[src/rtl/seq_pkg.sv]
// Shared definitions for the serial sequence path: the serializer state
// encoding and the counter width that the detector-side counters reuse.
package seq_pkg;

  typedef enum logic {
    ST_IDLE  = 1'b0,
    ST_SHIFT = 1'b1
  } seq_state_e;

  localparam int SEQ_CNT_W = 16;

endpackage : seq_pkg

[src/rtl/seq_hold_reg.sv]
// One-entry holding buffer in front of the serializer's shifter.
// A word is captured on in_valid_i & in_ready_o; pop_i releases it.
module seq_hold_reg #(
  parameter int WIDTH = 8
) (
  input  logic             clk,
  input  logic             rst,
  input  logic             in_valid_i,
  input  logic [WIDTH-1:0] in_data_i,
  output logic             in_ready_o,
  input  logic             pop_i,
  output logic             full_o,
  output logic [WIDTH-1:0] data_o
);

  logic             full_q;
  logic             full_d;
  logic             push;
  logic [WIDTH-1:0] data_q;

  // The buffer can take a word whenever it is empty.
  assign in_ready_o = ~full_q;
  assign push       = in_valid_i & in_ready_o;

  // Occupancy: a push fills the entry, a pop empties it, a push wins on a tie.
  always_comb begin
    full_d = push | (full_q & ~pop_i);
  end

  // Occupancy flag register.
  // NOTE: sequential state uses non-blocking assignments so every flop sees
  // the pre-edge values of the others, independent of block ordering.
  always_ff @(posedge clk) begin
    if (rst) begin
      full_q <= 1'b0;
    end else begin
      full_q <= full_d;
    end
  end

  // Payload register.
  // NOTE: the payload is deliberately not reset; it is only ever read while
  // full_q is set, so clearing it would cost reset routing for nothing.
  always_ff @(posedge clk) begin
    if (push) begin
      data_q <= in_data_i;
    end
  end

  assign full_o = full_q;
  assign data_o = data_q;

endmodule : seq_hold_reg

[src/rtl/seq_serializer.sv]
// Parallel-to-serial stage feeding the sequence detector. Words arrive on a
// valid/ready handshake and leave one bit per clock; a one-word holding
// buffer lets consecutive words stream without an idle gap.
module seq_serializer
  import seq_pkg::*;
#(
  parameter int WIDTH     = 8,
  parameter bit MSB_FIRST = 1'b1,
  parameter bit IDLE_BIT  = 1'b0
) (
  input  logic                 clk,
  input  logic                 rst,
  input  logic [WIDTH-1:0]     din,
  input  logic                 din_valid,
  output logic                 din_ready,
  output logic                 data_out,
  output logic                 dout_valid,
  output logic                 last_bit,
  output logic                 busy,
  output logic [SEQ_CNT_W-1:0] word_cnt
);

  localparam int          CW       = $clog2(WIDTH);
  localparam logic [CW-1:0] LAST_IDX = CW'(WIDTH - 1);
  localparam logic [CW-1:0] PRE_LAST = CW'(WIDTH - 2);

  seq_state_e           state_q,      state_d;
  logic [CW-1:0]        bit_cnt_q,    bit_cnt_d;
  logic [WIDTH-1:0]     sh_q,         sh_d;
  logic                 data_out_q,   data_out_d;
  logic                 dout_valid_q, dout_valid_d;
  logic                 last_bit_q,   last_bit_d;
  logic [SEQ_CNT_W-1:0] word_cnt_q,   word_cnt_d;

  logic             hold_full;
  logic [WIDTH-1:0] hold_data;
  logic             load_slot;
  logic             transfer;
  logic             do_load;
  logic [WIDTH-1:0] load_word;

  // Bit that leaves the wire first for a given word.
  function automatic logic first_of(input logic [WIDTH-1:0] w);
    return MSB_FIRST ? w[WIDTH-1] : w[0];
  endfunction

  // Word with its first-out bit consumed, so first_of() yields the next one.
  function automatic logic [WIDTH-1:0] advance(input logic [WIDTH-1:0] w);
    return MSB_FIRST ? {w[WIDTH-2:0], 1'b0} : {1'b0, w[WIDTH-1:1]};
  endfunction

  // The shifter can accept a new word when empty or on its final bit.
  assign load_slot = (state_q == ST_IDLE) || (bit_cnt_q == LAST_IDX);
  assign transfer  = din_valid & din_ready & ~rst;
  assign do_load   = load_slot & (hold_full | transfer);
  assign load_word = hold_full ? hold_data : din;

  seq_hold_reg #(
    .WIDTH (WIDTH)
  ) u_hold (
    .clk        (clk),
    .rst        (rst),
    // A word arriving on a free load slot bypasses the buffer.
    .in_valid_i (din_valid & ~rst & ~(load_slot & ~hold_full)),
    .in_data_i  (din),
    .in_ready_o (din_ready),
    .pop_i      (load_slot & hold_full),
    .full_o     (hold_full),
    .data_o     (hold_data)
  );

  // Next-state, shifter and output-register logic.
  // NOTE: every signal written here gets a default first so no path leaves
  // it unassigned, which would otherwise infer a latch.
  always_comb begin
    state_d      = state_q;
    bit_cnt_d    = bit_cnt_q;
    sh_d         = sh_q;
    data_out_d   = data_out_q;
    dout_valid_d = dout_valid_q;
    last_bit_d   = last_bit_q;
    word_cnt_d   = word_cnt_q + SEQ_CNT_W'(last_bit_q);

    if (load_slot) begin
      bit_cnt_d = '0;
      if (do_load) begin
        state_d      = ST_SHIFT;
        data_out_d   = first_of(load_word);
        sh_d         = advance(load_word);
        dout_valid_d = 1'b1;
        last_bit_d   = 1'b0;
      end else begin
        state_d      = ST_IDLE;
        data_out_d   = IDLE_BIT;
        dout_valid_d = 1'b0;
        last_bit_d   = 1'b0;
      end
    end else begin
      bit_cnt_d  = bit_cnt_q + 1'b1;
      data_out_d = first_of(sh_q);
      sh_d       = advance(sh_q);
      last_bit_d = (bit_cnt_q == PRE_LAST);
    end
  end

  // State, counters and registered serial outputs.
  always_ff @(posedge clk) begin
    if (rst) begin
      state_q      <= ST_IDLE;
      bit_cnt_q    <= '0;
      data_out_q   <= IDLE_BIT;
      dout_valid_q <= 1'b0;
      last_bit_q   <= 1'b0;
      word_cnt_q   <= '0;
    end else begin
      state_q      <= state_d;
      bit_cnt_q    <= bit_cnt_d;
      data_out_q   <= data_out_d;
      dout_valid_q <= dout_valid_d;
      last_bit_q   <= last_bit_d;
      word_cnt_q   <= word_cnt_d;
    end
  end

  // Shift register carries payload only; its content is ignored in IDLE.
  always_ff @(posedge clk) begin
    sh_q <= sh_d;
  end

  assign data_out   = data_out_q;
  assign dout_valid = dout_valid_q;
  assign last_bit   = last_bit_q;
  assign word_cnt   = word_cnt_q;
  assign busy       = (state_q == ST_SHIFT) | hold_full;

endmodule : seq_serializer

[config.mk]
export PLATFORM = ihp-sg13g2
export DESIGN_NAME = seq_serializer
export DESIGN_NICKNAME = d
export VERILOG_FILES = /design/src/rtl/seq_pkg.sv /design/src/rtl/seq_hold_reg.sv /design/src/rtl/seq_serializer.sv
export SDC_FILE = /design/constraint.sdc
export NUM_CORES = 1
export LEC_CHECK = 0
export ABC_AREA = 1
export ABC_CLOCK_PERIOD_IN_PS = 1550
export BUFFER_PORTS_ARGS = -buffer_cell sg13g2_buf_4
export CORE_MARGIN = 35
export CORE_UTILIZATION = 55
export CTS_CLUSTER_DIAMETER = 100
export DETAILED_ROUTE_END_ITERATION = 10
export PLACE_DENSITY = 0.89
export SETUP_SLACK_MARGIN = 0.2
export SLEW_MARGIN = 25
export SYNTH_ARGS = -nofsm -noshare
export SYNTH_HDL_FRONTEND = slang
export SYNTH_SLANG_ARGS = --single-unit
[constraint.sdc]
create_clock -name clk -period 1.55 [get_ports clk]
set_input_delay 0.155 -clock clk [delete_from_list [all_inputs] [get_ports clk]]
set_output_delay 0.155 -clock clk [all_outputs]
set_load 0.005 [all_outputs]
Word level (Yosys, flattened, before mapping) --
Index checks and enable logic that the tools add are counted.
Operators by class: add/subtract/negate cells 2, eq/ne operators 3, multiplexer cells 6, bitwise logic cells 17, reductions and logical operators 2
Operator list (count):
- 8-bit 2-to-1 mux | 3
- 16-bit by 1-bit adder with 16-bit output | 1
- 1-bit AND | 9
- 3-bit equality test, second input constant | 2
- 1-bit inverter | 5
- 3-bit by 1-bit adder with 3-bit output, second input constant | 1
- 1-bit 2-to-1 mux | 3
- 1-bit bitwise OR | 3
- 2-bit by 1-bit != test with 1-bit output, second input constant | 1
- 2-bit OR reduction | 1
- 1-bit logical OR | 1
Storage, ports and cells: bits in registers 38, input bits 11, output and inout bits 21

Depth between registers and ports, before layout --
depth after elaboration 7, gate-level depth with buffers 10, gate-level depth less buffers 10

By module --
A second synthesis with hierarchy kept.
Second synthesis, totals: cell total of the unflattened synthesis 189, area total of the unflattened synthesis 3107.7 um2
By module, submodules not included:
- seq_serializer | instances 1, cells each 148, area an instance 2420.0 um2
- seq_hold_reg | instances 1, cells each 41, area an instance 687.7 um2

Least setup slack after synthesis --
OpenSTA, ideal clock, no wires.
path kind flip-flop to flip-flop, start point register word_cnt_q[0] (netlist: word_cnt[0]), end point register word_cnt_q[15] (netlist: word_cnt[15]), arrival time 1264 ps, slack 167 ps, stages on the path, launching flop included 10, path through dfrbpq_1 nand2_2 nor3_2 nand4_1 nor3_2 nand4_1 nor3_2 nand3_1 nand2b_2 nor2b_2
On the way: cells in the longest elaborated chain, start to end 1
RTL lines:
- start: declaration | line seq_serializer.sv:33 | logic [SEQ_CNT_W-1:0] word_cnt_q, word_cnt_d;
- start signal: assignment | line seq_serializer.sv:121 | word_cnt_q <= word_cnt_d;
- 16-bit by 1-bit adder with 16-bit output | line seq_serializer.sv:82 | word_cnt_d = word_cnt_q + SEQ_CNT_W'(last_bit_q);
Every way passes these cells. A chain may end at the register's enable or synchronous reset.

Final worst setup path --
start point register word_cnt_q[2] (netlist: word_cnt[2]), end point register word_cnt_q[14] (netlist: word_cnt[14])
The elaborated chain is that of the path after synthesis.

==> results.cfg <==
[outcome]
status = finished clean

[floorplanning]
dieArea_sq_um = 20800
dieWidth_microns = 144
io_pins = 32
core_area_sq_um = 5030
core.rowCount = 18
taps = 0
initial_core_util_pct = 60.4
die_y_microns = 144

[placement]
dpl.hpwl_mm = 4.59
port_buffers = 31
place.gp.congestion = 0.496

[route]
wl_metal2_mm = 3.34
wire_per_inst_microns = 22.6
wl_metal3_mm = 2.72
dr_wl_metal4_microns = 87
drt-total-wl_mm = 6.15
avgViaCountPerCell = 5.21
vias = 1416
ant_nets = 0
route.detailed.drc = 0
drtIter0Drc = 63
dr.pass1.iters = 4

[setup_path]
path_cells = inv_1 -> nor3_2 -> nand4_1 -> nor3_2 -> nand4_1 -> nor3_2 -> buf_1 -> and2_1 -> nor2_1 -> nor2_2
cpMostUsedCell = nor3_2
r2r-start = word_cnt[2]
cp.required_ns = 1.65
cp.buffers_inverters = 2
path_depth = 10
slowest_stage = dfrbpq_2
rrSetupSlack_ns = 0.11
critPathTopFamily = simple AND/OR/NAND/NOR gates
cp_max_fo = 3
critPathLaunch = word_cnt[2]
cp-end-kind = flip-flop
rr_worst_depth = 10
timing.rr.end = word_cnt[14]
max_stage_delay_ns = 0.20
arrival_ns = 1.54
cp-start-kind = flip-flop
path_class = flip-flop to flip-flop

[synth]
synth_mux_area_share_pct = 3.58
synth_comb_area_leader = simple AND/OR/NAND/NOR gates
ys_ff_latch = 38
syn_area_sq_um = 3040
yosysWarnings = 1
synthSimpleGateAreaFrac_pct = 19.4
ys_types = 20
avgSynthCellArea_sq_um = 17.5
synth_compound_area_share_pct = 9.42
ys_seq_area_share_pct = 61.3
syn_inst = 174
synthXorXnorAreaFrac_pct = 0

[job]
cap_violations = 0

[global_route]
grt_max_degree = 9
grt_pass1_vias = 1422
grt_overflow = 0
grt_pass1_wl_mm = 9.12
track_usage_pct = 3.93
antenna_found_initial = 0

[finish]
drive_gt1_share_pct = 24.6
n_antenna_cell = 0
layout_commonest_cell = buf_4
area_growth_pct = 35.1
fillers = 192
nets = 283
fin_util_pct = 81.6
final_cell_mix = 40 x buf_4, 38 x tiehi, 34 x dfrbpq_1, 25 x inv_1, 22 x nor2_1

[timing]
drv_fanout = 0
grt_setup_unrepaired = true
hold_viol_final = 0
max_freq_mhz = 696
slew_viol_final = 0
tightest_slew_ns = 0.314
skew_ns = 0.00709
fin_crit_ns = 1.44
setup_violations = 0
min_period_over_period_pct = 92.7
finalSetupTns_ns = 0
slew_headroom_pct = 87.5

[cts]
path_clk_slew_ns = 0.04
clock_latency_ns = 0.23
cts_sinks = 38
h-tree-depth = 3
cts_buffers = 9
clock_tree.buffer_depth = 2
root_buffer = buf_4
cts_tree = built

[power_and_ir_drop]
ir_drop_mv = 3.64
power.density_nw_per_um2 = 500
p_leak_nw = 86.1
power_w = 0.00205

[worst_hold_path]
min-delay-start = din[7]
min_path_type = input port to flip-flop
min_to = u_hold.data_o[7]
min_path_cells = 3
## worst max-delay path by stage
stage                     slack (ns)           end
after floorplan                 0.17  word_cnt[15]
after global placement          0.11  word_cnt[15]
after detailed placement        0.02  word_cnt[15]
after CTS                       0.12  word_cnt[15]
after global routing           0.002  word_cnt[15]
final                           0.11  word_cnt[14]
## cell families (layout without fill, tap and decap cells)
logic type,Yosys count,after routing
flops,38,38
other cells,1,38
buf+inv,32,93
simple gates,68,68
compound gates,29,29
mux,6,6
## per-stage QoR
| stage | hold slack (ns) | area (sq um) | setup WS, ns | instances |
|---|---|---|---|---|
| finish | 0.126 | 4100 | 0.113 | 272 |
| global route | 0.107 | 4100 | 0.00190 | 272 |
| CTS | 0.119 | 4000 | 0.125 | 265 |
| detailed placement | 0.280 | 3780 | 0.0184 | 245 |
| global placement | 0.277 | 3780 | 0.114 | 245 |
| floorplan | 0.255 | 3310 | 0.167 | 211 |
## report_power, final
group,switching [W],internal [W]
sequential,0.0000326,0.00144
clock,0.000212,0.000216
combinational,0.0000785,0.0000680
## routing by layer
metal   global-route usage (%)  share of wire (%)  vias to the layer above
Metal4                       0                1.4                        0
Metal2                    9.39                 54                      634
Metal3                    6.60                 44                       18
Metal1                       -                  -                      764
Metal5                       0                  0                        -
## timing repair
| item | 4_1_cts | 5_1_grt |
|---|---|---|
| endpoints found under the setup margin | 4 | 8 |
| endpoints found under the hold margin | 0 | 0 |
| pin swaps | 4 | 9 |
| resized for setup | 6 | 14 |
| hold buffers | 0 | 0 |
| gates cloned | 0 | 0 |
| setup buffers | 9 | 7 |
## Yosys cell counts, drive strengths merged
cell type | instances | area share [%]
o21ai | 5 | 1.5
nand2 | 14 | 3.5
nand4 | 3 | 1.1
nor2 | 27 | 6.5
tiehi | 1 | 0.24
dfrbpq | 38 | 61
a22oi | 13 | 4.6
nand2b | 1 | 0.48
a21oi | 11 | 3.3
nand3 | 2 | 0.60
mux2 | 6 | 3.6
nor2b | 1 | 0.42
nor3 | 17 | 5.8
inv | 27 | 4.8
and2 | 1 | 0.30
buf | 5 | 1.2
and3 | 1 | 0.42
nand3b | 1 | 0.42
## flip-flops by register name (all words and copies together) (netlist names)
register and cells:
u_hold.data_o 8, data_out 1, u_hold.full_o 1, dout_valid 1, bit_cnt_q 3, word_cnt 16
sh_q 7, last_bit 1
## cell type report
type | instances | area [sq um] | share of cell area, %
clock buffers | 9 | 131 | 3.18
inverters | 27 | 154 | 3.76
clock inverters | 2 | 10.9 | 0.265
flip-flops and latches | 38 | 1870 | 45.6
repair buffers | 55 | 630 | 15.3
multi-input cells | 103 | 1030 | 25.2
tie cells | 38 | 276 | 6.72
## worst register-to-register path: cells and delay by family (launching register included)
family                 cells  stage delay (ns)
buffers and inverters      2             0.14
and+or+nand+nor            8             0.97
DFF                        1             0.20
No activity file was read; power rests on OpenSTA's default activity.
